The PDK used here is ASAP7 with modified .lib files: the timing, capacitance and power values were changed, while the .lef, .gds and wire RC files are unchanged. All results below are for the modified .lib, and differ from what the original PDK gives.

## config.mk

```make
export PLATFORM = asap7
export DESIGN_NAME = mem_port_arbiter_flat
export DESIGN_NICKNAME = d
export VERILOG_FILES = /design/src/rtl/mem_port_arbiter_pkg.sv /design/src/rtl/mem_port_arbiter_if.sv /design/src/rtl/mem_port_arbiter_watchdog.sv /design/src/rtl/mem_port_arbiter.sv /design/src/flat_wrapper.sv
export SDC_FILE = /design/constraint.sdc
export NUM_CORES = 1
export LEC_CHECK = 0
export ABC_AREA = 1
export BC_NLDM_LIB_FILES = /design/modified/asap7sc7p5t_AO_RVT_FF_nldm_211120.lib /design/modified/asap7sc7p5t_INVBUF_RVT_FF_nldm_220122.lib /design/modified/asap7sc7p5t_OA_RVT_FF_nldm_211120.lib /design/modified/asap7sc7p5t_SIMPLE_RVT_FF_nldm_211120.lib /design/modified/asap7sc7p5t_SEQ_RVT_FF_nldm_220123.lib
export BUFFER_PORTS_ARGS = -buffer_cell BUFx2_ASAP7_75t_R
export CORE_ASPECT_RATIO = 0.9
export CORE_MARGIN = 1
export CORE_UTILIZATION = 25
export CORNER = BC
export CTS_CLUSTER_DIAMETER = 25
export DETAILED_ROUTE_END_ITERATION = 6
export PLACE_DENSITY = 0.48
export SLEW_MARGIN = 20
export SYNTH_ARGS = -nofsm -noshare
export SYNTH_HDL_FRONTEND = slang
export SYNTH_HIERARCHICAL = 1
export SYNTH_MINIMUM_KEEP_SIZE = 0
export SYNTH_SLANG_ARGS = --single-unit
```

## constraint.sdc

```tcl
# times in ps, capacitances in fF
create_clock -name clock -period 190 [get_ports clock]
set_input_delay 9.5 -clock clock [delete_from_list [all_inputs] [get_ports clock]]
set_output_delay 9.5 -clock clock [all_outputs]
set_load 5 [all_outputs]
```

## src/rtl/mem_port_arbiter_pkg.sv

```systemverilog
// Shared state encoding, grant identifiers and default parameter values
// for the single-port memory arbiter.
package mem_arb_pkg;

   typedef enum logic [1:0] {
      IDLE   = 2'd0,
      BUSY_I = 2'd1,
      BUSY_D = 2'd2,
      RESP   = 2'd3
   } state_t;

   localparam logic GNT_I = 1'b0;
   localparam logic GNT_D = 1'b1;

   localparam int ADDR_W_DEF     = 32;
   localparam int DATA_W_DEF     = 32;
   localparam int STREAK_MAX_DEF = 4;
   localparam int TIMEOUT_DEF    = 255;

endpackage

```

## src/rtl/mem_port_arbiter_if.sv

```systemverilog
// Signal bundle between the arbiter, the fetch/memory pipeline stages and
// the shared memory. The arbiter uses the slave view, the environment the master view.
interface mem_port_arbiter_if
   import mem_arb_pkg::*;
#(
   parameter int ADDR_W = ADDR_W_DEF,
   parameter int DATA_W = DATA_W_DEF
);
   // i_req/d_req are levels held until their one-cycle ack; mem_req is held
   // until a one-cycle mem_ack, or dropped when the watchdog abandons the access.
   logic              i_req;
   logic [ADDR_W-1:0] i_addr;
   logic              i_ack;
   logic [DATA_W-1:0] i_rdata;
   logic              d_req;
   logic              d_we;
   logic [ADDR_W-1:0] d_addr;
   logic [DATA_W-1:0] d_wdata;
   logic              d_ack;
   logic [DATA_W-1:0] d_rdata;
   logic              mem_req;
   logic              mem_we;
   logic [ADDR_W-1:0] mem_addr;
   logic [DATA_W-1:0] mem_wdata;
   logic              mem_ack;
   logic [DATA_W-1:0] mem_rdata;
   logic              stall_if;
   logic              stall_mem;
   logic              bus_err;

   modport slave (
      input  i_req, i_addr, d_req, d_we, d_addr, d_wdata, mem_ack, mem_rdata,
      output i_ack, i_rdata, d_ack, d_rdata, mem_req, mem_we, mem_addr, mem_wdata,
             stall_if, stall_mem, bus_err
   );

   modport master (
      output i_req, i_addr, d_req, d_we, d_addr, d_wdata, mem_ack, mem_rdata,
      input  i_ack, i_rdata, d_ack, d_rdata, mem_req, mem_we, mem_addr, mem_wdata,
             stall_if, stall_mem, bus_err
   );

endinterface

```

## src/rtl/mem_port_arbiter_watchdog.sv

```systemverilog
// Handshake watchdog: counts cycles spent waiting on the memory and flags
// the cycle after which the access has to be abandoned.
module mem_arb_watchdog #(
   parameter int TIMEOUT = 255
) (
   input  logic clock,
   input  logic reset,
   input  logic start_i,
   input  logic run_i,
   output logic expired_o
);
   localparam logic [7:0] LIMIT = (TIMEOUT == 0) ? 8'd0 : 8'(TIMEOUT - 1);

   logic [7:0] timer_q, timer_d;

   always_comb begin
      timer_d = timer_q;
      if (start_i) begin
         timer_d = '0;
      end else if (run_i) begin
         timer_d = timer_q + 8'd1;
      end
   end

   always_ff @(posedge clock or negedge reset) begin
      if (!reset) begin
         timer_q <= '0;
      end else begin
         timer_q <= timer_d;
      end
   end

   // A zero TIMEOUT disables the watchdog entirely.
   assign expired_o = (TIMEOUT != 0) && run_i && (timer_q == LIMIT);

endmodule

```

## src/rtl/mem_port_arbiter.sv

```systemverilog
// Serialises fetch reads and data reads/writes onto one variable-latency memory
// port, with fetch starvation protection and a handshake watchdog.
module mem_port_arbiter
   import mem_arb_pkg::*;
#(
   parameter int ADDR_W     = ADDR_W_DEF,
   parameter int DATA_W     = DATA_W_DEF,
   parameter int STREAK_MAX = STREAK_MAX_DEF,
   parameter int TIMEOUT    = TIMEOUT_DEF
) (
   input  logic   clock,
   input  logic   reset,
   mem_port_arbiter_if.slave bus,
   output state_t state_o
);
   localparam logic [3:0] STREAK_LIM = 4'(STREAK_MAX);

   state_t            state_q, state_d;
   logic              gnt_q, gnt_d;
   logic [3:0]        streak_q, streak_d;
   logic              mem_we_q, mem_we_d;
   logic [ADDR_W-1:0] mem_addr_q, mem_addr_d;
   logic [DATA_W-1:0] mem_wdata_q, mem_wdata_d;
   logic [DATA_W-1:0] i_rdata_q, i_rdata_d;
   logic [DATA_W-1:0] d_rdata_q, d_rdata_d;
   logic              err_q, err_d;
   logic              busy, grant, expired, i_ack, d_ack;

   assign busy = (state_q == BUSY_I) || (state_q == BUSY_D);

   mem_arb_watchdog #(.TIMEOUT(TIMEOUT)) u_watchdog (
      .clock     (clock),
      .reset     (reset),
      .start_i   (grant),
      .run_i     (busy),
      .expired_o (expired)
   );

   always_comb begin
      state_d     = state_q;
      gnt_d       = gnt_q;
      streak_d    = streak_q;
      mem_we_d    = mem_we_q;
      mem_addr_d  = mem_addr_q;
      mem_wdata_d = mem_wdata_q;
      i_rdata_d   = i_rdata_q;
      d_rdata_d   = d_rdata_q;
      err_d       = err_q;
      grant       = 1'b0;
      unique case (state_q)
         IDLE: begin
            if (bus.i_req || bus.d_req) begin
               grant = 1'b1;
               // Data normally wins; fetch takes the port once data has won
               // STREAK_MAX times in a row while fetch was waiting.
               if (bus.d_req && !(bus.i_req && (streak_q == STREAK_LIM))) begin
                  gnt_d       = GNT_D;
                  state_d     = BUSY_D;
                  mem_we_d    = bus.d_we;
                  mem_addr_d  = bus.d_addr;
                  mem_wdata_d = bus.d_wdata;
                  streak_d    = bus.i_req ? streak_q + 4'd1 : 4'd0;
               end else begin
                  gnt_d       = GNT_I;
                  state_d     = BUSY_I;
                  mem_we_d    = 1'b0;
                  mem_addr_d  = bus.i_addr;
                  mem_wdata_d = '0;
                  streak_d    = 4'd0;
               end
            end
         end
         BUSY_I, BUSY_D: begin
            if (bus.mem_ack) begin
               state_d = RESP;
               if (state_q == BUSY_I) begin
                  i_rdata_d = bus.mem_rdata;
               end else if (!mem_we_q) begin
                  d_rdata_d = bus.mem_rdata;
               end
            end else if (expired) begin
               state_d = RESP;
               err_d   = 1'b1;
               if (state_q == BUSY_I) begin
                  i_rdata_d = '0;
               end else begin
                  d_rdata_d = '0;
               end
            end
         end
         default: begin
            state_d = IDLE;
            err_d   = 1'b0;
         end
      endcase
   end

   always_ff @(posedge clock or negedge reset) begin
      if (!reset) begin
         state_q     <= IDLE;
         gnt_q       <= GNT_I;
         streak_q    <= '0;
         mem_we_q    <= 1'b0;
         mem_addr_q  <= '0;
         mem_wdata_q <= '0;
         i_rdata_q   <= '0;
         d_rdata_q   <= '0;
         err_q       <= 1'b0;
      end else begin
         state_q     <= state_d;
         gnt_q       <= gnt_d;
         streak_q    <= streak_d;
         mem_we_q    <= mem_we_d;
         mem_addr_q  <= mem_addr_d;
         mem_wdata_q <= mem_wdata_d;
         i_rdata_q   <= i_rdata_d;
         d_rdata_q   <= d_rdata_d;
         err_q       <= err_d;
      end
   end

   assign i_ack         = (state_q == RESP) && (gnt_q == GNT_I);
   assign d_ack         = (state_q == RESP) && (gnt_q == GNT_D);
   assign bus.i_ack     = i_ack;
   assign bus.d_ack     = d_ack;
   assign bus.bus_err   = (state_q == RESP) && err_q;
   assign bus.i_rdata   = i_rdata_q;
   assign bus.d_rdata   = d_rdata_q;
   assign bus.mem_req   = busy;
   assign bus.mem_we    = mem_we_q;
   assign bus.mem_addr  = mem_addr_q;
   assign bus.mem_wdata = mem_wdata_q;
   assign bus.stall_if  = bus.i_req & ~i_ack;
   assign bus.stall_mem = bus.d_req & ~d_ack;
   assign state_o       = state_q;

endmodule

```

## src/flat_wrapper.sv

```systemverilog
// flat-port wrapper written by rule: the top's interface ports become plain ports
module mem_port_arbiter_flat import mem_arb_pkg::*;
#(
   parameter int ADDR_W     = ADDR_W_DEF,
   parameter int DATA_W     = DATA_W_DEF,
   parameter int STREAK_MAX = STREAK_MAX_DEF,
   parameter int TIMEOUT    = TIMEOUT_DEF
)
  (clock, reset, state_o, bus_i_req, bus_i_addr, bus_d_req, bus_d_we, bus_d_addr, bus_d_wdata, bus_mem_ack, bus_mem_rdata, bus_i_ack, bus_i_rdata, bus_d_ack, bus_d_rdata, bus_mem_req, bus_mem_we, bus_mem_addr, bus_mem_wdata, bus_stall_if, bus_stall_mem, bus_bus_err);
  mem_port_arbiter_if #(.ADDR_W(ADDR_W), .DATA_W(DATA_W)) bus_i ();
  input  logic clock;
  input  logic reset;
  output state_t state_o;
  input wire logic [$bits(bus_i.i_req)-1:0] bus_i_req;
  input wire logic [$bits(bus_i.i_addr)-1:0] bus_i_addr;
  input wire logic [$bits(bus_i.d_req)-1:0] bus_d_req;
  input wire logic [$bits(bus_i.d_we)-1:0] bus_d_we;
  input wire logic [$bits(bus_i.d_addr)-1:0] bus_d_addr;
  input wire logic [$bits(bus_i.d_wdata)-1:0] bus_d_wdata;
  input wire logic [$bits(bus_i.mem_ack)-1:0] bus_mem_ack;
  input wire logic [$bits(bus_i.mem_rdata)-1:0] bus_mem_rdata;
  output wire logic [$bits(bus_i.i_ack)-1:0] bus_i_ack;
  output wire logic [$bits(bus_i.i_rdata)-1:0] bus_i_rdata;
  output wire logic [$bits(bus_i.d_ack)-1:0] bus_d_ack;
  output wire logic [$bits(bus_i.d_rdata)-1:0] bus_d_rdata;
  output wire logic [$bits(bus_i.mem_req)-1:0] bus_mem_req;
  output wire logic [$bits(bus_i.mem_we)-1:0] bus_mem_we;
  output wire logic [$bits(bus_i.mem_addr)-1:0] bus_mem_addr;
  output wire logic [$bits(bus_i.mem_wdata)-1:0] bus_mem_wdata;
  output wire logic [$bits(bus_i.stall_if)-1:0] bus_stall_if;
  output wire logic [$bits(bus_i.stall_mem)-1:0] bus_stall_mem;
  output wire logic [$bits(bus_i.bus_err)-1:0] bus_bus_err;
  assign bus_i.i_req = bus_i_req;
  assign bus_i.i_addr = bus_i_addr;
  assign bus_i.d_req = bus_d_req;
  assign bus_i.d_we = bus_d_we;
  assign bus_i.d_addr = bus_d_addr;
  assign bus_i.d_wdata = bus_d_wdata;
  assign bus_i.mem_ack = bus_mem_ack;
  assign bus_i.mem_rdata = bus_mem_rdata;
  assign bus_i_ack = bus_i.i_ack;
  assign bus_i_rdata = bus_i.i_rdata;
  assign bus_d_ack = bus_i.d_ack;
  assign bus_d_rdata = bus_i.d_rdata;
  assign bus_mem_req = bus_i.mem_req;
  assign bus_mem_we = bus_i.mem_we;
  assign bus_mem_addr = bus_i.mem_addr;
  assign bus_mem_wdata = bus_i.mem_wdata;
  assign bus_stall_if = bus_i.stall_if;
  assign bus_stall_mem = bus_i.stall_mem;
  assign bus_bus_err = bus_i.bus_err;
  mem_port_arbiter #(.ADDR_W(ADDR_W), .DATA_W(DATA_W), .STREAK_MAX(STREAK_MAX), .TIMEOUT(TIMEOUT)) u_core (.clock(clock), .reset(reset), .bus(bus_i), .state_o(state_o));
endmodule
```

## asap7_excerpts/config.mk

```make
# Some lines of asap7/config.mk
# A value set with ?= is a default, which the design's own settings replace.
export DONT_USE_CELLS          = *x1p*_ASAP7* *xp*_ASAP7*
export DONT_USE_CELLS          += SDF* ICG*
export IO_PLACER_H             ?= M4
export IO_PLACER_V             ?= M5
export PLACE_DENSITY ?= 0.60
export MIN_ROUTING_LAYER       ?= M2
export MIN_CLK_ROUTING_LAYER   ?= M4
export MAX_ROUTING_LAYER       ?= M7
```

## asap7_excerpts/tech.lef

```lef
# Some lines of asap7/lef/asap7_tech_1x_201209.lef
LAYER M1
  TYPE ROUTING ;
  DIRECTION VERTICAL ;
  PITCH 0.036 ;
  WIDTH 0.018 ;
END M1
LAYER M2
  TYPE ROUTING ;
  DIRECTION HORIZONTAL ;
  WIDTH 0.018 ;
  PITCH 0.045 0.036 ;
END M2
LAYER M3
  TYPE ROUTING ;
  DIRECTION VERTICAL ;
  PITCH 0.036 ;
  WIDTH 0.018 ;
END M3
LAYER M4
  TYPE ROUTING ;
  DIRECTION HORIZONTAL ;
  PITCH 0.048 ;
  WIDTH 0.024 ;
END M4
LAYER M5
  TYPE ROUTING ;
  DIRECTION VERTICAL ;
  PITCH 0.048 ;
  WIDTH 0.024 ;
END M5
LAYER M6
  TYPE ROUTING ;
  DIRECTION HORIZONTAL ;
  PITCH 0.064 ;
  WIDTH 0.032 ;
END M6
LAYER M7
  TYPE ROUTING ;
  DIRECTION VERTICAL ;
  PITCH 0.064 ;
  WIDTH 0.032 ;
  TYPE ROUTING ;
  DIRECTION VERTICAL ;
END M7
# Some lines of asap7/lef/asap7sc7p5t_28_R_1x_220121a.lef
SITE asap7sc7p5t
  CLASS CORE ;
  SIZE 0.054 BY 0.270 ;
END asap7sc7p5t
```

## asap7_excerpts/setRC.tcl

```tcl
# Some lines of asap7/setRC.tcl
# Resistance in kohm and capacitance in fF, per um of wire. Final timing uses extracted values instead.
set_layer_rc -layer M2 -resistance 4.62311E-02 -capacitance 1.84542E-01
set_layer_rc -layer M3 -resistance 3.63251E-02 -capacitance 1.53955E-01
set_layer_rc -layer M4 -resistance 2.03083E-02 -capacitance 1.89434E-01
set_layer_rc -layer M5 -resistance 1.93005E-02 -capacitance 1.71593E-01
set_layer_rc -layer M6 -resistance 1.18619E-02 -capacitance 1.76146E-01
set_layer_rc -layer M7 -resistance 1.25311E-02 -capacitance 1.47030E-01
set_wire_rc -signal -resistance 3.23151E-02 -capacitance 1.73323E-01
set_wire_rc -clock -resistance 5.13971E-02 -capacitance 1.44549E-01
```

## asap7_excerpts/modified/cells.lib

```liberty
/* modified .lib (not the original values) */
/* An excerpt, not the whole library; the values are the modified ones that the flow read. Cells:
   for some kinds of gate, the type with the most instances after synthesis of the first run. Some
   cells of the worst setup path after layout of the first run are included. Delay tables are given
   for some arcs of that path, cut to the rows and columns near its slews and loads. Further tables
   are examples, with their first few index points only. Units and nominal conditions, the same in
   each file, are given once. Everything else is left out. */
/* /design/modified/asap7sc7p5t_AO_RVT_FF_nldm_211120.lib (modified) */
library (asap7sc7p5t_AO_RVT_FF_nldm_211120) {
  delay_model : table_lookup;
  capacitive_load_unit (1,ff);
  leakage_power_unit : "1pW";
  time_unit : "1ps";
  voltage_unit : "1V";
  nom_voltage : 0.77;
  lu_table_template (delay_template_7x7_x1) {
    variable_1 : input_net_transition;
    variable_2 : total_output_net_capacitance;
  }
  power_lut_template (power_template_7x7_x1) {
    variable_1 : input_transition_time;
    variable_2 : total_output_net_capacitance;
  }
  cell (AOI21x1_ASAP7_75t_R) {
    area : 0.11664;
    leakage_power () {
      value : 63.0182;
    }
    pin (Y) {
      direction : output;
      function : "(!A1 * !B) + (!A2 * !B)";
      timing () {
        related_pin : "A1";
        timing_sense : negative_unate;
        timing_type : combinational;
        cell_rise (delay_template_7x7_x1) {
          index_1 ("5, 10");
          index_2 ("0.36, 0.72, 1.44");
          values ( \
            "4.41642, 5.18323, 6.64427", \
            "5.11218, 5.96464, 7.45099" \
          );
        }
      }
      internal_power () {
        related_pin : "B";
        when : "(!A1 * !A2)";
        rise_power (power_template_7x7_x1) {
          index_1 ("5, 10");
          index_2 ("0.36, 0.72, 1.44");
          values ( \
            "0.240352, 0.243891, 0.247568", \
            "0.236307, 0.23827, 0.241734" \
          );
        }
      }
    }
    pin (A1) {
      direction : input;
      capacitance : 1.153;
      rise_capacitance : 1.13765;
      fall_capacitance : 1.153;
    }
    pin (A2) {
      direction : input;
      capacitance : 1.01349;
      rise_capacitance : 1.01262;
      fall_capacitance : 1.01349;
    }
    pin (B) {
      direction : input;
      capacitance : 1.15471;
      rise_capacitance : 1.15471;
      fall_capacitance : 1.15239;
    }
  }
}
/* /design/modified/asap7sc7p5t_INVBUF_RVT_FF_nldm_220122.lib (modified) */
library (asap7sc7p5t_INVBUF_RVT_FF_nldm_211120) {
  lu_table_template (delay_template_7x7_x1) {
    variable_1 : input_net_transition;
    variable_2 : total_output_net_capacitance;
  }
  cell (BUFx2_ASAP7_75t_R) {
    area : 0.0729;
    leakage_power () {
      value : 51.3174;
    }
    pin (Y) {
      direction : output;
      function : "A";
      timing () {
        related_pin : "A";
        timing_sense : positive_unate;
        timing_type : combinational;
        cell_rise (delay_template_7x7_x1) {
          index_1 ("20, 40");
          index_2 ("1.44, 2.88");
          values ( \
            "8.896, 10.0881", \
            "10.8252, 12.0557" \
          );
        }
        cell_fall (delay_template_7x7_x1) {
          index_1 ("5, 10, 20");
          index_2 ("1.44, 2.88");
          values ( \
            "6.96545, 8.11486", \
            "7.81716, 8.96745", \
            "9.44247, 10.5973" \
          );
        }
      }
    }
    pin (A) {
      direction : input;
      capacitance : 0.513567;
      rise_capacitance : 0.513567;
      fall_capacitance : 0.513268;
    }
  }
  cell (INVx1_ASAP7_75t_R) {
    area : 0.04374;
    leakage_power () {
      value : 22.179;
    }
    pin (Y) {
      direction : output;
      function : "!A";
    }
    pin (A) {
      direction : input;
      capacitance : 0.581159;
      rise_capacitance : 0.581126;
      fall_capacitance : 0.581159;
    }
  }
  cell (INVx4_ASAP7_75t_R) {
    area : 0.08748;
    pin (Y) {
      direction : output;
      function : "!A";
      timing () {
        related_pin : "A";
        timing_sense : negative_unate;
        timing_type : combinational;
        cell_fall (delay_template_7x7_x1) {
          index_1 ("5, 10, 20, 40");
          index_2 ("2.88, 5.76");
          values ( \
            "4.47771, 6.18432", \
            "5.55977, 7.67401", \
            "6.9875, 9.74549", \
            "8.74301, 12.4688" \
          );
        }
      }
    }
    pin (A) {
      direction : input;
      capacitance : 2.20431;
      rise_capacitance : 2.20431;
      fall_capacitance : 2.20117;
    }
  }
}
/* /design/modified/asap7sc7p5t_OA_RVT_FF_nldm_211120.lib (modified) */
library (asap7sc7p5t_OA_RVT_FF_nldm_211120) {
  lu_table_template (delay_template_7x7_x1) {
    variable_1 : input_net_transition;
    variable_2 : total_output_net_capacitance;
  }
  cell (OAI21x1_ASAP7_75t_R) {
    area : 0.11664;
    leakage_power () {
      value : 79.6699;
    }
    pin (Y) {
      direction : output;
      function : "(!A1 * !A2) + (!B)";
      timing () {
        related_pin : "A1";
        timing_sense : negative_unate;
        timing_type : combinational;
        cell_rise (delay_template_7x7_x1) {
          index_1 ("5, 10, 20");
          index_2 ("0.72, 1.44");
          values ( \
            "7.09041, 8.87224", \
            "8.49045, 10.2443", \
            "10.827, 12.9963" \
          );
        }
      }
    }
    pin (A1) {
      direction : input;
      capacitance : 1.21443;
      rise_capacitance : 1.21443;
      fall_capacitance : 1.20042;
    }
    pin (A2) {
      direction : input;
      capacitance : 1.05734;
      rise_capacitance : 1.05606;
      fall_capacitance : 1.05734;
    }
    pin (B) {
      direction : input;
      capacitance : 1.35131;
      rise_capacitance : 1.3507;
      fall_capacitance : 1.35131;
    }
  }
}
/* /design/modified/asap7sc7p5t_SIMPLE_RVT_FF_nldm_211120.lib (modified) */
library (asap7sc7p5t_SIMPLE_RVT_FF_nldm_250407) {
  lu_table_template (delay_template_7x7) {
    variable_1 : input_net_transition;
    variable_2 : total_output_net_capacitance;
  }
  power_lut_template (power_template_7x7) {
    variable_1 : input_transition_time;
    variable_2 : total_output_net_capacitance;
  }
  cell (AND2x2_ASAP7_75t_R) {
    area : 0.08748;
    cell_leakage_power : 48.4364;
    leakage_power () {
      value : 48.4364;
    }
    pin (Y) {
      direction : output;
      function : "(A * B)";
    }
    pin (A) {
      direction : input;
      capacitance : 0.441111;
      rise_capacitance : 0.441111;
      fall_capacitance : 0.432304;
    }
    pin (B) {
      direction : input;
      capacitance : 0.450069;
      rise_capacitance : 0.449388;
      fall_capacitance : 0.450069;
    }
  }
  cell (AND2x4_ASAP7_75t_R) {
    area : 0.1458;
    pin (Y) {
      direction : output;
      function : "(A * B)";
      timing () {
        related_pin : "B";
        timing_sense : positive_unate;
        timing_type : combinational;
        cell_fall (delay_template_7x7) {
          index_1 ("10, 20, 40, 80");
          index_2 ("5.76, 11.52");
          values ( \
            "11.9206, 14.5455", \
            "14.0775, 16.7144", \
            "17.3772, 20.0924", \
            "22.0418, 24.863" \
          );
        }
      }
    }
    pin (A) {
      direction : input;
      capacitance : 0.880066;
      rise_capacitance : 0.880066;
      fall_capacitance : 0.86243;
    }
    pin (B) {
      direction : input;
      capacitance : 0.848094;
      rise_capacitance : 0.846589;
      fall_capacitance : 0.848094;
    }
  }
  cell (NAND2x1_ASAP7_75t_R) {
    area : 0.08748;
    cell_leakage_power : 29.9393;
    leakage_power () {
      value : 29.9393;
    }
    pin (Y) {
      direction : output;
      function : "(!A) + (!B)";
      timing () {
        related_pin : "B";
        timing_sense : negative_unate;
        timing_type : combinational;
        cell_fall (delay_template_7x7) {
          index_1 ("5, 10, 20");
          index_2 ("0.72, 1.44, 2.88");
          values ( \
            "3.40335, 4.42846, 6.40975", \
            "4.16378, 5.39139, 7.41449", \
            "5.04273, 6.67231, 9.26195" \
          );
        }
      }
      internal_power () {
        related_pin : "B";
        rise_power (power_template_7x7) {
          index_1 ("5, 10");
          index_2 ("0.72, 1.44, 2.88");
          values ( \
            "0.227913, 0.249183, 0.268644", \
            "0.20787, 0.226324, 0.247788" \
          );
        }
      }
    }
    pin (A) {
      direction : input;
      capacitance : 0.852394;
      rise_capacitance : 0.852394;
      fall_capacitance : 0.825795;
    }
    pin (B) {
      direction : input;
      capacitance : 0.853634;
      rise_capacitance : 0.852363;
      fall_capacitance : 0.853634;
    }
  }
  cell (NAND2x2_ASAP7_75t_R) {
    area : 0.1458;
    pin (Y) {
      direction : output;
      function : "(!A) + (!B)";
      timing () {
        related_pin : "A";
        timing_sense : negative_unate;
        timing_type : combinational;
        cell_rise (delay_template_7x7) {
          index_1 ("5, 10");
          index_2 ("5.76, 11.52, 23.04");
          values ( \
            "9.13632, 14.2955, 24.5397", \
            "10.2643, 15.4393, 25.6966" \
          );
        }
      }
    }
    pin (A) {
      direction : input;
      capacitance : 1.65828;
      rise_capacitance : 1.65828;
      fall_capacitance : 1.60859;
    }
    pin (B) {
      direction : input;
      capacitance : 1.75519;
      rise_capacitance : 1.75218;
      fall_capacitance : 1.75519;
    }
  }
  cell (NOR2x1_ASAP7_75t_R) {
    area : 0.08748;
    cell_leakage_power : 18.8079;
    leakage_power () {
      value : 18.8079;
    }
    pin (Y) {
      direction : output;
      function : "(!A * !B)";
      timing () {
        related_pin : "A";
        timing_sense : negative_unate;
        timing_type : combinational;
        cell_rise (delay_template_7x7) {
          index_1 ("5, 10");
          index_2 ("0.72, 1.44, 2.88");
          values ( \
            "6.52121, 8.33682, 11.8879", \
            "7.69256, 9.56612, 13.135" \
          );
        }
      }
    }
    pin (A) {
      direction : input;
      capacitance : 1.11123;
      rise_capacitance : 1.07381;
      fall_capacitance : 1.11123;
    }
    pin (B) {
      direction : input;
      capacitance : 1.12627;
      rise_capacitance : 1.12627;
      fall_capacitance : 1.12427;
    }
  }
  cell (OR4x1_ASAP7_75t_R) {
    area : 0.10206;
    cell_leakage_power : 35.5109;
    leakage_power () {
      value : 35.5109;
    }
    pin (Y) {
      direction : output;
      function : "(A) + (B) + (C) + (D)";
      timing () {
        related_pin : "A";
        timing_sense : positive_unate;
        timing_type : combinational;
        cell_rise (delay_template_7x7) {
          index_1 ("5, 10, 20");
          index_2 ("0.72, 1.44");
          values ( \
            "5.6387, 6.80294", \
            "6.44437, 7.61001", \
            "7.55496, 8.74384" \
          );
        }
      }
    }
    pin (A) {
      direction : input;
      capacitance : 0.676638;
      rise_capacitance : 0.676638;
      fall_capacitance : 0.675041;
    }
    pin (B) {
      direction : input;
      capacitance : 0.632054;
      rise_capacitance : 0.620208;
      fall_capacitance : 0.632054;
    }
    pin (C) {
      direction : input;
      capacitance : 0.630704;
      rise_capacitance : 0.617656;
      fall_capacitance : 0.630704;
    }
    pin (D) {
      direction : input;
      capacitance : 0.649356;
      rise_capacitance : 0.63517;
      fall_capacitance : 0.649356;
    }
  }
  cell (TIEHIx1_ASAP7_75t_R) {
    area : 0.04374;
    cell_leakage_power : 0.570798;
    leakage_power () {
      value : 0.570798;
    }
    pin (H) {
      direction : output;
      function : "1";
    }
  }
  cell (XNOR2x2_ASAP7_75t_R) {
    area : 0.16038;
    cell_leakage_power : 135.841;
    leakage_power () {
      value : 135.841;
    }
    pin (Y) {
      direction : output;
      function : "(A * B) + (!A * !B)";
      timing () {
        related_pin : "A";
        timing_sense : non_unate;
        timing_type : combinational;
        cell_rise (delay_template_7x7) {
          index_1 ("5, 10");
          index_2 ("1.44, 2.88");
          values ( \
            "17.4177, 19.3223", \
            "18.3882, 20.2973" \
          );
        }
      }
    }
    pin (A) {
      direction : input;
      capacitance : 0.844147;
      rise_capacitance : 0.839147;
      fall_capacitance : 0.844147;
    }
    pin (B) {
      direction : input;
      capacitance : 0.791185;
      rise_capacitance : 0.791185;
      fall_capacitance : 0.716209;
    }
  }
}
/* /design/modified/asap7sc7p5t_SEQ_RVT_FF_nldm_220123.lib (modified) */
library (asap7sc7p5t_SEQ_RVT_FF_nldm_220123) {
  lu_table_template (delay_template_7x7) {
    variable_1 : input_net_transition;
    variable_2 : total_output_net_capacitance;
  }
  power_lut_template (passive_power_template_7x1) {
    variable_1 : input_transition_time;
  }
  cell (DFFASRHQNx1_ASAP7_75t_R) {
    area : 0.37908;
    leakage_power () {
      value : 129.656;
    }
    pin (QN) {
      direction : output;
      function : "IQN";
      timing () {
        related_pin : "CLK";
        timing_sense : non_unate;
        timing_type : rising_edge;
        cell_fall (delay_template_7x7) {
          index_1 ("5, 10");
          index_2 ("0.72, 1.44");
          values ( \
            "31.7745, 35.1834", \
            "33.1075, 36.5208" \
          );
        }
      }
    }
    pin (CLK) {
      direction : input;
      capacitance : 0.488057;
      rise_capacitance : 0.488057;
      fall_capacitance : 0.487869;
      internal_power () {
        when : "(!D * !RESETN * !SETN * !QN)";
        rise_power (passive_power_template_7x1) {
          index_1 ("5, 10, 20");
          values ( \
            "0.28767, 0.283508, 0.279476" \
          );
        }
      }
    }
    pin (D) {
      direction : input;
      capacitance : 0.604726;
      rise_capacitance : 0.604726;
      fall_capacitance : 0.601896;
    }
    pin (RESETN) {
      direction : input;
      capacitance : 0.778822;
      rise_capacitance : 0.778822;
      fall_capacitance : 0.776294;
    }
    pin (SETN) {
      direction : input;
      capacitance : 1.12953;
      rise_capacitance : 1.12725;
      fall_capacitance : 1.12953;
    }
    ff (IQN,IQNN) {
      clear : "!SETN";
      clocked_on : "CLK";
      next_state : "!D";
      preset : "!RESETN";
    }
  }
}
```

(results with the modified .lib)
Use of the excerpt's cells after synthesis of the first run.
Cells by type: INVx1 (count 173, total area 7.567 um2); DFFASRHQNx1 (count 145, total area 54.967 um2); AOI21x1 (count 134, total area 15.630 um2); NAND2x1 (count 102, total area 8.923 um2); OR4x1 (count 38, total area 3.878 um2); AND2x2 (count 35, total area 3.062 um2); OAI21x1 (count 34, total area 3.966 um2); BUFx2 (count 25, total area 1.822 um2); NOR2x1 (count 9, total area 0.787 um2); NAND2x2 (count 3, total area 0.437 um2); INVx4 (count 2, total area 0.175 um2); TIEHIx1 (count 2, total area 0.087 um2); XNOR2x2 (count 1, total area 0.160 um2); AND2x4 (count 1, total area 0.146 um2); types not in the excerpt (16) (count 89, total area 10.833 um2); all cells (count 793, total area 112.441 um2).

Worst setup path after layout of the first run, arc by arc. Loads are pin plus wire capacitance. Wire resistance can move a delay away from a plain table lookup.

Kind: register to register. Clock arrival at the launching flip-flop: 28.2 ps.

Arc by arc: DFFASRHQNx1 (timing arc CLK -> QN, transitions rise -> fall, input wire delay 0.0 ps, slew at the input 4.9 ps, fanout 1, output load 0.68 fF, cell delay 31.5 ps); BUFx3 (timing arc A -> Y, transitions fall -> fall, input wire delay 0.1 ps, slew at the input 12.0 ps, fanout 3, output load 2.90 fF, cell delay 8.2 ps); BUFx3 (timing arc A -> Y, transitions fall -> fall, input wire delay 0.4 ps, slew at the input 4.7 ps, fanout 37, output load 33.08 fF, cell delay 16.0 ps); AND2x4 (timing arc B -> Y, transitions fall -> fall, input wire delay 1.7 ps, slew at the input 34.3 ps, fanout 5, output load 5.88 fF, cell delay 16.1 ps); NAND2x2 (timing arc A -> Y, transitions fall -> rise, input wire delay 0.9 ps, slew at the input 8.9 ps, fanout 4, output load 6.12 fF, cell delay 10.0 ps); INVx4 (timing arc A -> Y, transitions rise -> fall, input wire delay 0.9 ps, slew at the input 16.4 ps, fanout 3, output load 2.76 fF, cell delay 6.3 ps); BUFx6f (timing arc A -> Y, transitions fall -> fall, input wire delay 0.1 ps, slew at the input 7.4 ps, fanout 64, output load 75.82 fF, cell delay 9.9 ps); NAND3x2 (timing arc C -> Y, transitions fall -> rise, input wire delay 40.8 ps, slew at the input 127.8 ps, fanout 1, output load 0.64 fF, cell delay 23.3 ps); BUFx2 (timing arc A -> Y, transitions rise -> rise, input wire delay 0.1 ps, slew at the input 21.2 ps, fanout 1, output load 1.04 fF, cell delay 8.7 ps); NAND2x1 (timing arc B -> Y, transitions rise -> fall, input wire delay 0.1 ps, slew at the input 3.6 ps, fanout 1, output load 0.68 fF, cell delay 3.1 ps); BUFx2 (timing arc A -> Y, transitions fall -> fall, input wire delay 0.1 ps, slew at the input 4.4 ps, fanout 1, output load 0.88 fF, cell delay 6.4 ps).

Arrival time: 212.9 ps. Required time: 214.5 ps. Setup slack: 1.6 ps.

(results with the modified .lib)
==> results by group, run 1 <==
Synth
  • Post-synth design cell area: 112 um^2
  • #FFs+latches synth: 145
  • Yosys warning total: 34
  • Post-synth cell types: 30
  • Post-synthesis sequential area ratio: 48.9%
  • Syn_area_per_cell: 0.142 um^2
  • Post-Syn Instances: 793

Power and ir drop
  • PwrDens: 41700 nW/um^2
  • Clock power frac: 17.9%
  • P_sw: 3.33 mW
  • Power share of the combinational group: 54.3%
  • Total power draw: 7.49 mW
  • P_leak: 55.2 nW
  • Internal power: 4.16 mW
  • Switching part of the total: 44.4%
  • Reg power frac: 27.8%
  • Worst vdd ir: 0.00941 V

Global route
  • Aggregate global routing overflow: 0
  • First-pass GRT wire length: 4730 um
  • Vias in the first global route: 9433
  • Pin count of the biggest net entering global routing: 65
  • Total global-route track usage: 7.07%

Routing
  • M3 WL: 1510 um
  • DRT iter0 DRCs: 163
  • Wire per inst: 1.76 um
  • Vias per inst: 5.73
  • Residual DRC: 0
  • Wl on M2: 1220 um
  • Total wire length: 3160 um
  • M4 WL: 260 um
  • ANT nets after route: 0
  • Via count: 10303
  • TritonRoute pass-1 iters: 4

Floorplan
  • Initial Utilization: 25.2%
  • Width of the die: 24.4 um
  • Die ar.: 539 um^2
  • Std cell rows: 74
  • Die Ht: 22.1 um
  • Core Area: 446 um^2
  • I/O pin count: 271

Worst hold path
  • Worst hold path type: input port to flop
  • Hold depth: 5
  • Worst Hold End: u_core/streak_q[3]$_DFFE_PN0P_
  • Hold Crit Start: bus_i_req

CTS
  • TritonCTS buffer count: 17
  • Clock Sinks: 145
  • CTS tree: built
  • CTS clk-pin slew, worst paths: 5 ps
  • H-tree Lvls: 4
  • Maximum root-to-sink buffer count: 2
  • Clock latency on the worst-skew pair: 29 ps
  • CTS Root Cell: BUFx8

STA
  • Fin Setup TNS: 0 ps
  • Clock skew: 2.50 ps
  • Tightest Pin Transition: 158 ps
  • Final min period: 188 ps
  • Final hold vios: 0
  • Final setup viols: 0
  • Fin crit share: 99.2%
  • Max Slew Vio Count: 0
  • FMAX: 5310 MHz
  • Headroom to the max-slew limit: 50.7%
  • Fin worst setup slack: 1.60 ps

Final layout
  • Layout cell share with drive strength beyond 1: 49.8%
  • Antenna cells: 0
  • Final Core Density: 40.3%
  • Commonest non-fill, non-tap cell in the layout: BUFx2
  • Layout area overhead: 59.7%
  • Most frequent cells in the layout: 709 x BUFx2, 173 x INVx1, 145 x DFFASRHQNx1, 145 x TIEHIx1, 134 x AOI21x1
  • Final Net Count: 1774

Worst setup path
  • Critical Path AT: 213 ps
  • CP startpoint kind: flop
  • Worst-path maximum fanout: 64
  • Reg2reg start: u_core/state_o[0]$_DFFE_PN0P_
  • Kind of critical path: flop to flop
  • Worst R2R Setup Slack: 2 ps
  • WP data required: 214 ps
  • Crit. End Element: flop
  • Reg2Reg Capture Point: u_core/bus.mem_wdata[5]$_DFFE_PN0P_
  • Reg2Reg Depth: 10

Place
  • Routability congestion estimate: 0.553
  • Dpl ws: 13.4 ps
  • I/O Buffers: 270
  • Post-DP HPWL: 2100 um

Run status
  • Status: completed

Run
  • Max_cap viols: 0
-- cell usage after synthesis --
master	instances	area, um^2
AND2x2	35	3.06
AND2x4	1	0.146
AND3x1	4	0.350
AO21x1	3	0.262
AOI211x1	2	0.350
AOI21x1	134	15.6
BUFx2	25	1.82
BUFx3	16	1.40
BUFx4f	2	0.233
BUFx6f	7	1.02
DFFASRHQNx1	145	55.0
INVx1	173	7.57
INVx2	5	0.292
INVx3	1	0.0729
INVx4	2	0.175
NAND2x1	102	8.92
NAND2x2	3	0.437
NAND3x1	12	1.92
NOR2x1	9	0.787
NOR2x2	2	0.292
OA21x2	1	0.102
OAI21x1	34	3.97
OAI22x1	25	3.65
OR2x2	3	0.262
OR3x1	4	0.350
OR4x1	38	3.88
OR5x1	1	0.117
TIEHIx1	2	0.0875
XNOR2x2	1	0.160
XOR2x2	1	0.160
-- sequential cells by signal, summed over array words and instances, names as in the netlist, 2 cells and up --
register and count:
u_core/bus.mem_addr 32, u_core/state_o 2, u_core/u_watchdog/timer_q 8, u_core/streak_q 4, u_core/bus.d_rdata 32, u_core/bus.mem_wdata 32
u_core/bus.i_rdata 32
-- metal layers --
| metal | global-route usage [%] | part of all wire, % | vias up |
|---|---|---|---|
| M1 | - | - | 4027 |
| M2 | 14.8 | 39 | 5608 |
| M3 | 13.5 | 48 | 487 |
| M4 | 3.27 | 8.2 | 181 |
| M5 | 3.37 | 5.5 | 0 |
| M6 | 0 | 0 | 0 |
| M7 | 0 | 0 | - |
-- through the flow --
stage                     instances  hold WS (ps)  cell area, um^2
final                          1798          1.07              180
after floorplan                 936         -5.21              119
after global placement         1328          10.8              141
after global routing           1798         0.435              180
after CTS                      1631         -15.8              167
after detailed placement       1328          11.0              141
-- layout make-up --
cell class,instances,area [um^2]
sequential,145,55.0
multi-input combinational,415,45.0
inverter,181,8.11
tap,148,4.32
clock inverter,6,0.496
fill,2338,266
timing repair buffer,735,54.6
tie,145,6.34
clock buffer,23,5.83
-- critical path: stages (launching register included) --
cell         delay [ps]
DFFASRHQNx1          32
BUFx3                 8
BUFx3                16
AND2x4               16
NAND2x2              10
INVx4                 6
BUFx6f               10
NAND3x2              23
BUFx2                 9
NAND2x1               3
BUFx2                 6
-- worst max path at each step --
stage / startpoint / endpoint / slack, ps / cells past startpoint
final: u_core/state_o[0]$_DFFE_PN0P_ / u_core/bus.mem_wdata[5]$_DFFE_PN0P_ / 2 / 10
after CTS: u_core/state_o[0]$_DFFE_PN0P_ / u_core/bus.d_rdata[12]$_DFFE_PN0P_ / 3 / 13
after floorplan: u_core/state_o[0]$_DFFE_PN0P_ / u_core/bus.d_rdata[10]$_DFFE_PN0P_ / 8 / 11
after detailed placement: u_core/state_o[0]$_DFFE_PN0P_ / u_core/bus.d_rdata[15]$_DFFE_PN0P_ / 13 / 10
after global placement: u_core/state_o[0]$_DFFE_PN0P_ / u_core/bus.d_rdata[15]$_DFFE_PN0P_ / 15 / 10
after global routing: u_core/state_o[0]$_DFFE_PN0P_ / u_core/bus.mem_wdata[5]$_DFFE_PN0P_ / -17 / 10
-- logic make-up after synthesis --
| group | Yosys count | synth area share, % |
|---|---|---|
| AOI/OAI and AO/OA | 199 | 21.3 |
| xor gates and xnor gates | 2 | 0.285 |
| buffers and inverters | 231 | 11.2 |
| DFF | 145 | 48.9 |
| other | 2 | 0.0778 |
| and+or+nand+nor | 214 | 18.3 |
-- power by group through the flow --
| stage | combinational (mW) | sequential (mW) | clock (mW) |
|---|---|---|---|
| 6_report | 4.07 | 2.08 | 1.34 |
| 5_1_grt | 4.27 | 2.12 | 1.41 |
| 4_1_cts | 3.90 | 2.09 | 1.37 |
| 3_5_place_dp | 3.42 | 2.09 | 0 |
| 3_3_place_gp | 3.41 | 2.09 | 0 |
| 2_1_floorplan | 2.56 | 2.03 | 0 |
-- repair_timing --
item / in CTS / in global routing
endpoints found under the hold margin: 158 / 60
hold buffers: 274 / 161
setup buffers: 0 / 6
endpoints found under the setup margin: 0 / 43
gates resized for setup: 0 / 1
Power figures use the tool's default switching activity.
==> inputs of run 2 (changes only) <==
--- a/config.mk
+++ b/config.mk
@@ -5,7 +5,6 @@
 export SDC_FILE = /design/constraint.sdc
 export NUM_CORES = 1
 export LEC_CHECK = 0
-export ABC_AREA = 1
 export BC_NLDM_LIB_FILES = /design/modified/asap7sc7p5t_AO_RVT_FF_nldm_211120.lib /design/modified/asap7sc7p5t_INVBUF_RVT_FF_nldm_220122.lib /design/modified/asap7sc7p5t_OA_RVT_FF_nldm_211120.lib /design/modified/asap7sc7p5t_SIMPLE_RVT_FF_nldm_211120.lib /design/modified/asap7sc7p5t_SEQ_RVT_FF_nldm_220123.lib
 export BUFFER_PORTS_ARGS = -buffer_cell BUFx2_ASAP7_75t_R
 export CORE_ASPECT_RATIO = 0.9
@@ -14,7 +13,7 @@
 export CORNER = BC
 export CTS_CLUSTER_DIAMETER = 25
 export DETAILED_ROUTE_END_ITERATION = 6
-export PLACE_DENSITY = 0.48
+export PLACE_DENSITY = 0.49
 export SLEW_MARGIN = 20
 export SYNTH_ARGS = -nofsm -noshare
 export SYNTH_HDL_FRONTEND = slang
(results with the modified .lib)
==> results by group, run 2 <==
Global route
  • Pin count of the biggest net entering global routing: 71 (was 65)
  • First-pass GRT wire length: 4500 um (was 4730 um)
  • Vias in the first global route: 8668 (was 9433)
  • Aggregate global routing overflow: 0 (unchanged)
  • Total global-route track usage: 7.58% (was 7.07%)

Place
  • Routability congestion estimate: 0.520 (was 0.553)
  • I/O Buffers: 270 (unchanged)
  • Dpl ws: 1.12 ps (was 13.4 ps)
  • Post-DP HPWL: 1900 um (was 2100 um)

Run
  • Max_cap viols: 0 (unchanged)

Floorplan
  • Initial Utilization: 25.5% (was 25.2%)
  • Die Ht: 20.7 um (was 22.1 um)
  • Std cell rows: 68 (was 74)
  • I/O pin count: 271 (unchanged)
  • Die ar.: 470 um^2 (was 539 um^2)
  • Core Area: 380 um^2 (was 446 um^2)
  • Width of the die: 22.7 um (was 24.4 um)

Final layout
  • Commonest non-fill, non-tap cell in the layout: BUFx2 (unchanged)
  • Most frequent cells in the layout: 548 x BUFx2, 145 x DFFASRHQNx1, 145 x TIEHIx1 (was 709 x BUFx2, 173 x INVx1, 145 x DFFASRHQNx1, 145 x TIEHIx1, 134 x AOI21x1)
  • Final Net Count: 1454 (was 1774)
  • Layout area overhead: 56.9% (was 59.7%)
  • Layout cell share with drive strength beyond 1: 52.3% (was 49.8%)
  • Final Core Density: 40.0% (was 40.3%)
  • Antenna cells: 0 (unchanged)

Worst setup path
  • Worst R2R Setup Slack: 8 ps (was 2 ps)
  • Reg2Reg Capture Point: u_core/bus.d_rdata[5]$_DFFE_PN0P_ (was u_core/bus.mem_wdata[5]$_DFFE_PN0P_)
  • Worst-path maximum fanout: 32 (was 64)
  • Crit. End Element: flop (unchanged)
  • WP data required: 216 ps (was 214 ps)
  • CP peak stage delay: 32 ps (about the same)
  • Kind of critical path: flop to flop (unchanged)
  • Critical Path AT: 208 ps (was 213 ps)
  • Buffers and inverters on the worst path: 5 (was 6)
  • CP startpoint kind: flop (unchanged)
  • Most frequent CP cell: INVx2
  • Worst path slowest cell: DFFASRHQNx1 (unchanged)
  • Reg2reg start: u_core/state_o[1]$_DFFE_PN0P_ (was u_core/state_o[0]$_DFFE_PN0P_)
  • Crit path cell chain: BUFx3 -> NOR2x1 -> NOR2x2 -> INVx2 -> OR4x2 -> OR4x1 -> INVx2 -> INVx2 -> OA21x2 -> OR3x1 -> BUFx6f -> AO21x1 (was BUFx3 -> BUFx3 -> AND2x4 -> NAND2x2 -> INVx4 -> BUFx6f -> NAND3x2 -> BUFx2 -> NAND2x1 -> BUFx2)
  • CP top delay family: simple AND/OR/NAND/NOR gates (was buffers and inverters)
  • Reg2Reg Depth: 12 (was 10)

STA
  • RSZ-0062 raised after global routing: no
  • Fin Setup TNS: 0 ps (unchanged)
  • FMAX: 5480 MHz (was 5310 MHz)
  • Headroom to the max-slew limit: 73.2% (was 50.7%)
  • Final setup viols: 0 (unchanged)
  • Final min period: 182 ps (was 188 ps)
  • Clock skew: 2.60 ps (was 2.50 ps)
  • Fin crit share: 96.0% (was 99.2%)
  • Final hold vios: 0 (unchanged)
  • Fin worst setup slack: 7.54 ps (was 1.60 ps)
  • Max Slew Vio Count: 0 (unchanged)
  • Tightest Pin Transition: 85.6 ps (was 158 ps)

Synth
  • Yosys warning total: 34 (unchanged)
  • Top cell type's share of synthesized area: 56.8% (was 48.9%)
  • Post-Syn Instances: 635 (was 793)
  • #FFs+latches synth: 145 (unchanged)
  • Top post-synthesis cells by area: DFFASRHQNx1 57%, AO32x1 8.1%, INVx1 6.4% (was DFFASRHQNx1 49%, AOI21x1 14%, NAND2x1 7.9%)
  • Syn_area_per_cell: 0.152 um^2 (was 0.142 um^2)
  • Post-synthesis sequential area ratio: 56.8% (was 48.9%)
  • Post-synth ARST share: 100% (unchanged)
  • Top-count cell post-synth: DFFASRHQNx1 (was INVx1)
  • Yosys top cell by area: DFFASRHQNx1 (unchanged)
  • Post-synth design cell area: 96.7 um^2 (was 112 um^2)
  • Post-synth cell types: 28 (was 30)
  • Ys flop type: DFFASRHQNx1 (unchanged)
  • Commonest cells in the netlist: 145 x DFFASRHQNx1, 141 x INVx1, 67 x AO32x1 (was 173 x INVx1, 145 x DFFASRHQNx1, 134 x AOI21x1)

Power and ir drop
  • PwrDens: 43500 nW/um^2 (was 41700 nW/um^2)
  • Worst vdd ir: 0.00955 V (was 0.00941 V)
  • P_leak: 44.4 nW (was 55.2 nW)

Routing
  • Wire per inst: 2.03 um (was 1.76 um)
  • ANT nets after route: 0 (unchanged)
  • TritonRoute pass-1 iters: 4 (unchanged)
  • Vias per inst: 6.18 (was 5.73)
  • Residual DRC: 0 (unchanged)
  • Via count: 9073 (was 10303)
  • DRT iter0 DRCs: 226 (was 163)
  • Total wire length: 2980 um (was 3160 um)

CTS
  • CTS Root Cell: BUFx4 (was BUFx8)
  • CTS tree: built (unchanged)
  • Clock latency on the worst-skew pair: 31 ps (was 29 ps)
  • TritonCTS buffer count: 17 (unchanged)
  • CTS clk-pin slew, worst paths: 7 ps (was 5 ps)
  • H-tree Lvls: 4 (unchanged)
  • Clock Sinks: 145 (unchanged)
  • Maximum root-to-sink buffer count: 2 (unchanged)

Run status
  • Status: completed (unchanged)

Worst hold path
  • Worst hold path type: input port to async pin (was input port to flop)
## run 2: cell count changes after synthesis, moves of 25 or more
| cell | delta |
|---|---|
| BUFx2 | +25 |
| AOI21x1 | -132 |
| AO21x1 | +62 |
| OAI22x1 | -25 |
| OA22x2 | +32 |
| OAI21x1 | -30 |
| AO32x1 | +67 |
| OR4x1 | -35 |
| NAND2x1 | -93 |
| INVx1 | -32 |
| AND5x1 | +33 |
## run 2: power by group
part | total, mW | leakage, nW | switching, mW | internal (mW)
sequential | 1.76 | 11.2 | 0.156 | 1.60
clock | 1.23 | 3.26 | 0.489 | 0.737
combinational | 3.61 | 29.9 | 2.13 | 1.48
total | 6.60 | 44.4 | 2.78 | 3.82
## run 2: cell type report
type / count / area, um^2
sequential: 145 / 55.0
timing repair buffer: 574 / 42.5
clock inverter: 10 / 1.09
tie: 145 / 6.34
multi-input combinational: 295 / 31.7
clock buffer: 22 / 4.91
fill: 2011 / 228
inverter: 142 / 6.28
tap: 136 / 3.97
## run 2: cells by family (layout without fill, tap and decap cells)
logic type	after synthesis	count (layout)	share of synthesized area, %
compound gates	178	178	20.6
flops	145	145	56.8
simple gates	113	113	11.5
buf+inv	193	748	10.3
xor+xnor	4	4	0.694
other cells	2	145	0.0905
## run 2: routing by layer
| layer | share of wire (%) | up-vias | wire length [um] | track usage (%) |
|---|---|---|---|---|
| M2 | 37 | 4905 | 1110 | 16.3 |
| M3 | 48 | 576 | 1430 | 15.0 |
| M5 | 5.4 | 0 | 162 | 2.94 |
| M6 | 0 | 0 | 0 | 0 |
| M1 | - | 3415 | - | - |
| M4 | 9.3 | 177 | 278 | 3.01 |
| M7 | 0 | - | 0 | 0 |
## run 2: metrics by stage
stage / hold WS (ps) / cell area (um^2) / cells / total power, mW
floorplan: -5.21 / 103 / 778 / 3.95
global placement: 13.5 / 125 / 1154 / 4.80
detailed placement: 14.3 / 125 / 1154 / 4.80
CTS: -3.00 / 149 / 1427 / 6.52
global route: -0.188 / 152 / 1469 / 6.85
finish: 2.07 / 152 / 1469 / 6.60
## run 2: worst min-delay path: stages
cell and delay [ps]:
BUFx2 5, BUFx2 5, BUFx2 6, BUFx2 9, BUFx6f 10
## run 2: worst max-delay path by stage
stage               slack, ps                                 end  cells after the start                     startpoint
finish                      8   u_core/bus.d_rdata[5]$_DFFE_PN0P_                     12  u_core/state_o[1]$_DFFE_PN0P_
global route                1   u_core/bus.d_rdata[5]$_DFFE_PN0P_                     12  u_core/state_o[1]$_DFFE_PN0P_
CTS                       0.4   u_core/bus.d_rdata[5]$_DFFE_PN0P_                     11  u_core/state_o[1]$_DFFE_PN0P_
detailed placement          1   u_core/bus.d_rdata[5]$_DFFE_PN0P_                     11  u_core/state_o[0]$_DFFE_PN0P_
global placement            4   u_core/bus.d_rdata[3]$_DFFE_PN0P_                     11  u_core/state_o[0]$_DFFE_PN0P_
floorplan                 0.8  u_core/bus.d_rdata[10]$_DFFE_PN0P_                     14  u_core/state_o[1]$_DFFE_PN0P_
## run 2: what timing repair did
action,in CTS,in global routing
resized for setup,0,0
endpoints found under the setup margin,12,32
setup buffers,2,3
pin swaps,0,1
hold endpoints to repair,166,27
hold buffers,239,39
==> inputs of run 3 (changes only) <==
--- a/config.mk
+++ b/config.mk
@@ -14,9 +14,8 @@
 export CTS_CLUSTER_DIAMETER = 25
 export DETAILED_ROUTE_END_ITERATION = 6
 export PLACE_DENSITY = 0.49
+export RECOVER_POWER = 100
 export SLEW_MARGIN = 20
 export SYNTH_ARGS = -nofsm -noshare
 export SYNTH_HDL_FRONTEND = slang
-export SYNTH_HIERARCHICAL = 1
-export SYNTH_MINIMUM_KEEP_SIZE = 0
 export SYNTH_SLANG_ARGS = --single-unit
(results with the modified .lib)
==> results by group, run 3 <==
Worst setup path
  • Reg2Reg Capture Point: u_core.bus.mem_addr[2]$_DFFE_PN0P_ (was u_core/bus.d_rdata[5]$_DFFE_PN0P_)
  • Worst-path maximum fanout: 36 (was 32)
  • Reg2Reg Depth: 8 (was 12)
  • CP top delay family: compound AO/OA/AOI/OAI gates (was simple AND/OR/NAND/NOR gates)
  • Crit. End Element: flop (unchanged)
  • Critical Path AT: 200 ps (was 208 ps)
  • CP startpoint kind: flop (unchanged)
  • CP peak stage delay: 33 ps (was 32 ps)
  • WP data required: 206 ps (was 216 ps)
  • Crit path cell chain: BUFx2 -> AND2x4 -> OA21x2 -> BUFx2 -> AND3x1 -> BUFx2 -> AO221x1 -> BUFx2 (was BUFx3 -> NOR2x1 -> NOR2x2 -> INVx2 -> OR4x2 -> OR4x1 -> INVx2 -> INVx2 -> OA21x2 -> OR3x1 -> BUFx6f -> AO21x1)
  • Buffers and inverters on the worst path: 4 (was 5)
  • Most frequent CP cell: BUFx2 (was INVx2)
  • Worst path slowest cell: OA21x2 (was DFFASRHQNx1)
  • Worst R2R Setup Slack: 6 ps (was 8 ps)
  • Reg2reg start: u_core.state_o[1]$_DFFE_PN0P_ (was u_core/state_o[1]$_DFFE_PN0P_)
  • Kind of critical path: flop to flop (unchanged)

Power and ir drop
  • Worst vdd ir: 0.0172 V (was 0.00955 V)
  • Total power draw: 6.91 mW (was 6.60 mW)
  • P_leak: 47.4 nW (was 44.4 nW)
  • Reg power frac: 26.4% (was 26.7%)
  • Internal power: 4.06 mW (was 3.82 mW)
  • Power share of the combinational group: 51.6% (was 54.8%)
  • PwrDens: 43000 nW/um^2 (was 43500 nW/um^2)
  • Switching part of the total: 41.3% (was 42.1%)
  • P_sw: 2.86 mW (was 2.78 mW)
  • Clock power frac: 21.9% (was 18.6%)

Final layout
  • Final Non-Filler Cells: 1553 (was 1469)
  • Layout cell share with drive strength beyond 1: 49.4% (was 52.3%)
  • Most frequent cells in the layout: 614 x BUFx2, 145 x DFFASRHQNx1, 145 x TIEHIx1 (was 548 x BUFx2, 145 x DFFASRHQNx1, 145 x TIEHIx1)
  • Antenna cells: 0 (unchanged)
  • Layout area overhead: 56.9% (about the same)
  • Final Net Count: 1534 (was 1454)
  • Commonest non-fill, non-tap cell in the layout: BUFx2 (unchanged)

CTS
  • H-tree Lvls: 4 (unchanged)
  • Post-CTS setup buffer count: 0 (was 2)
  • CTS tree: built (unchanged)
  • CTS clk-pin slew, worst paths: 6 ps (was 7 ps)
  • TritonCTS buffer count: 17 (unchanged)
  • Clock latency on the worst-skew pair: 31 ps (about the same)
  • CTS Root Cell: BUFx8 (was BUFx4)
  • Cts-stage hold buffer count: 247 (was 239)
  • Clock Sinks: 145 (unchanged)
  • Maximum root-to-sink buffer count: 2 (unchanged)
  • Cts repair resizes: 0 (unchanged)

Synth
  • Top-count cell post-synth: DFFASRHQNx1 (unchanged)
  • Post-synth ARST share: 100% (unchanged)
  • Post-synth design cell area: 102 um^2 (was 96.7 um^2)
  • Top post-synthesis cells by area: DFFASRHQNx1 54%, AO32x1 7.3%, AND3x1 6.1% (was DFFASRHQNx1 57%, AO32x1 8.1%, INVx1 6.4%)
  • Ys flop type: DFFASRHQNx1 (unchanged)
  • Simple-gate portion of the synthesized area: 15.6% (was 11.5%)
  • Compound-Gate Fraction of Synth Area: 19.1% (was 20.6%)
  • Post-synthesis sequential area ratio: 53.6% (was 56.8%)
  • Yosys warning total: 1 (was 34)
  • Post-synthesis xor/xnor area fraction: 0.797% (was 0.694%)
  • Yosys top cell by area: DFFASRHQNx1 (unchanged)
  • Area share of fa/ha/maj cells after synthesis: 0% (unchanged)
  • Commonest cells in the netlist: 145 x DFFASRHQNx1, 141 x INVx1, 71 x AND3x1 (was 145 x DFFASRHQNx1, 141 x INVx1, 67 x AO32x1)
  • #FFs+latches synth: 145 (unchanged)
  • Top cell type's share of synthesized area: 53.6% (was 56.8%)
  • Post-synth cell types: 32 (was 28)
  • Largest family of logic cells by synthesized area: compound AO/OA/AOI/OAI gates (unchanged)
  • Syn_area_per_cell: 0.150 um^2 (was 0.152 um^2)
  • Post-Syn Instances: 681 (was 635)

Floorplan
  • Initial Utilization: 25.5% (about the same)
  • Core Area: 402 um^2 (was 380 um^2)
  • I/O pin count: 271 (unchanged)
  • Width of the die: 23.3 um (was 22.7 um)
  • Std cell rows: 70 (was 68)
  • Die Ht: 21.2 um (was 20.7 um)
  • Die ar.: 495 um^2 (was 470 um^2)

Place
  • Dpl cells: 1188 (was 1154)
  • I/O Buffers: 270 (unchanged)
  • Post-DP HPWL: 2170 um (was 1900 um)
  • Routability congestion estimate: 0.550 (was 0.520)

Global route
  • First-pass GRT wire length: 4900 um (was 4500 um)
  • Aggregate global routing overflow: 0 (unchanged)
  • Vias in the first global route: 9210 (was 8668)
  • Pin count of the biggest net entering global routing: 65 (was 71)
  • Total global-route track usage: 7.94% (was 7.58%)

Routing
  • Via count: 10019 (was 9073)
  • DRT iter0 DRCs: 256 (was 226)
  • TritonRoute pass-1 iters: 4 (unchanged)
  • Wire per inst: 2.13 um (was 2.03 um)
  • ANT nets after route: 0 (unchanged)
  • Total wire length: 3310 um (was 2980 um)
  • Residual DRC: 0 (unchanged)
  • Vias per inst: 6.45 (was 6.18)

STA
  • Final min period: 184 ps (was 182 ps)
  • Max Slew Vio Count: 0 (unchanged)
  • Headroom to the max-slew limit: 67.1% (was 73.2%)
  • Fin crit share: 96.7% (was 96.0%)
  • Fin Setup TNS: 0 ps (unchanged)
  • Tightest Pin Transition: 105 ps (was 85.6 ps)
  • Worst hold margin: 1.86 ps (was 2.07 ps)
  • Clock skew: 4.12 ps (was 2.60 ps)
  • RSZ-0062 raised after global routing: no (unchanged)
  • FMAX: 5440 MHz (was 5480 MHz)
  • Final hold vios: 0 (unchanged)
  • Final setup viols: 0 (unchanged)

Worst hold path
  • Hold depth: 5
  • Worst hold path type: input port to flop (was input port to async pin)
  • Hold Crit Start: bus_mem_ack
  • Worst Hold End: u_core.err_q$_DFFE_PN0P_

Run
  • Max_cap viols: 0 (unchanged)

Run status
  • Status: completed (unchanged)
-- run 3: worst max-delay path by stage --
| stage | to | slack [ps] | cells after the start | from |
|---|---|---|---|---|
| 5_1_grt | u_core.bus.mem_addr[2]$_DFFE_PN0P_ | 6 | 8 | u_core.state_o[1]$_DFFE_PN0P_ |
| 3_5_place_dp | u_core.bus.mem_addr[8]$_DFFE_PN0P_ | 36 | 6 | u_core.state_o[1]$_DFFE_PN0P_ |
| 3_3_place_gp | u_core.bus.mem_wdata[31]$_DFFE_PN0P_ | 36 | 6 | u_core.state_o[1]$_DFFE_PN0P_ |
| 4_1_cts | u_core.bus.mem_addr[11]$_DFFE_PN0P_ | 19 | 8 | u_core.state_o[1]$_DFFE_PN0P_ |
| 6_report | u_core.bus.mem_addr[2]$_DFFE_PN0P_ | 6 | 8 | u_core.state_o[1]$_DFFE_PN0P_ |
| 2_1_floorplan | u_core.bus.i_rdata[22]$_DFFE_PN0P_ | 70 | 5 | u_core.u_watchdog.timer_q[4]$_DFFE_PN0P_ |
-- run 3: area by class of cell --
cell class	instances	area [um^2]
Inverter	143	6.25
Clock inverter	10	1.12
Multi-Input combinational cell	329	36.3
Fill cell	2064	241
Timing Repair Buffer	619	45.2
Tie cell	145	6.34
Sequential cell	145	55.0
Clock buffer	22	6.53
Tap cell	140	4.08
-- run 3: worst min-delay path, stage by stage --
cell and delay, ps:
BUFx2 5, BUFx2 8, BUFx2 7, OR3x1 6, AOI21x1 5
-- run 3: cells by family (layout without fill, tap and decap cells) --
group,after synthesis,in the layout
xor gates and xnor gates,5,5
buffers and inverters,206,794
DFF,145,145
other,1,145
and+or+nand+nor,174,174
AOI/OAI and AO/OA,150,150
-- run 3: power by group through the flow --
stage,sequential [mW],clock [mW],combinational [mW]
after floorplan,1.82,0,2.22
after global placement,1.83,0,3.04
after detailed placement,1.83,0,3.04
after CTS,1.83,1.55,3.46
after global routing,1.85,1.58,3.74
final,1.83,1.52,3.57
-- run 3: layer usage --
layer	vias to the layer above	track usage, %	routed length, um
M5	0	4.13	219
M2	5428	16.7	1160
M7	-	0	0
M3	675	15.3	1610
M1	3707	-	-
M6	0	0	0
M4	209	3.09	320
-- run 3: per-stage QoR --
step                setup WS [ps]  area [um^2]  utilization [%]
floorplan                    70.1          109                -
global placement             36.2          129             32.1
detailed placement           35.7          129             32.1
CTS                          18.9          155             38.5
global route                 5.75          161             40.0
finish                       6.33          161             40.0
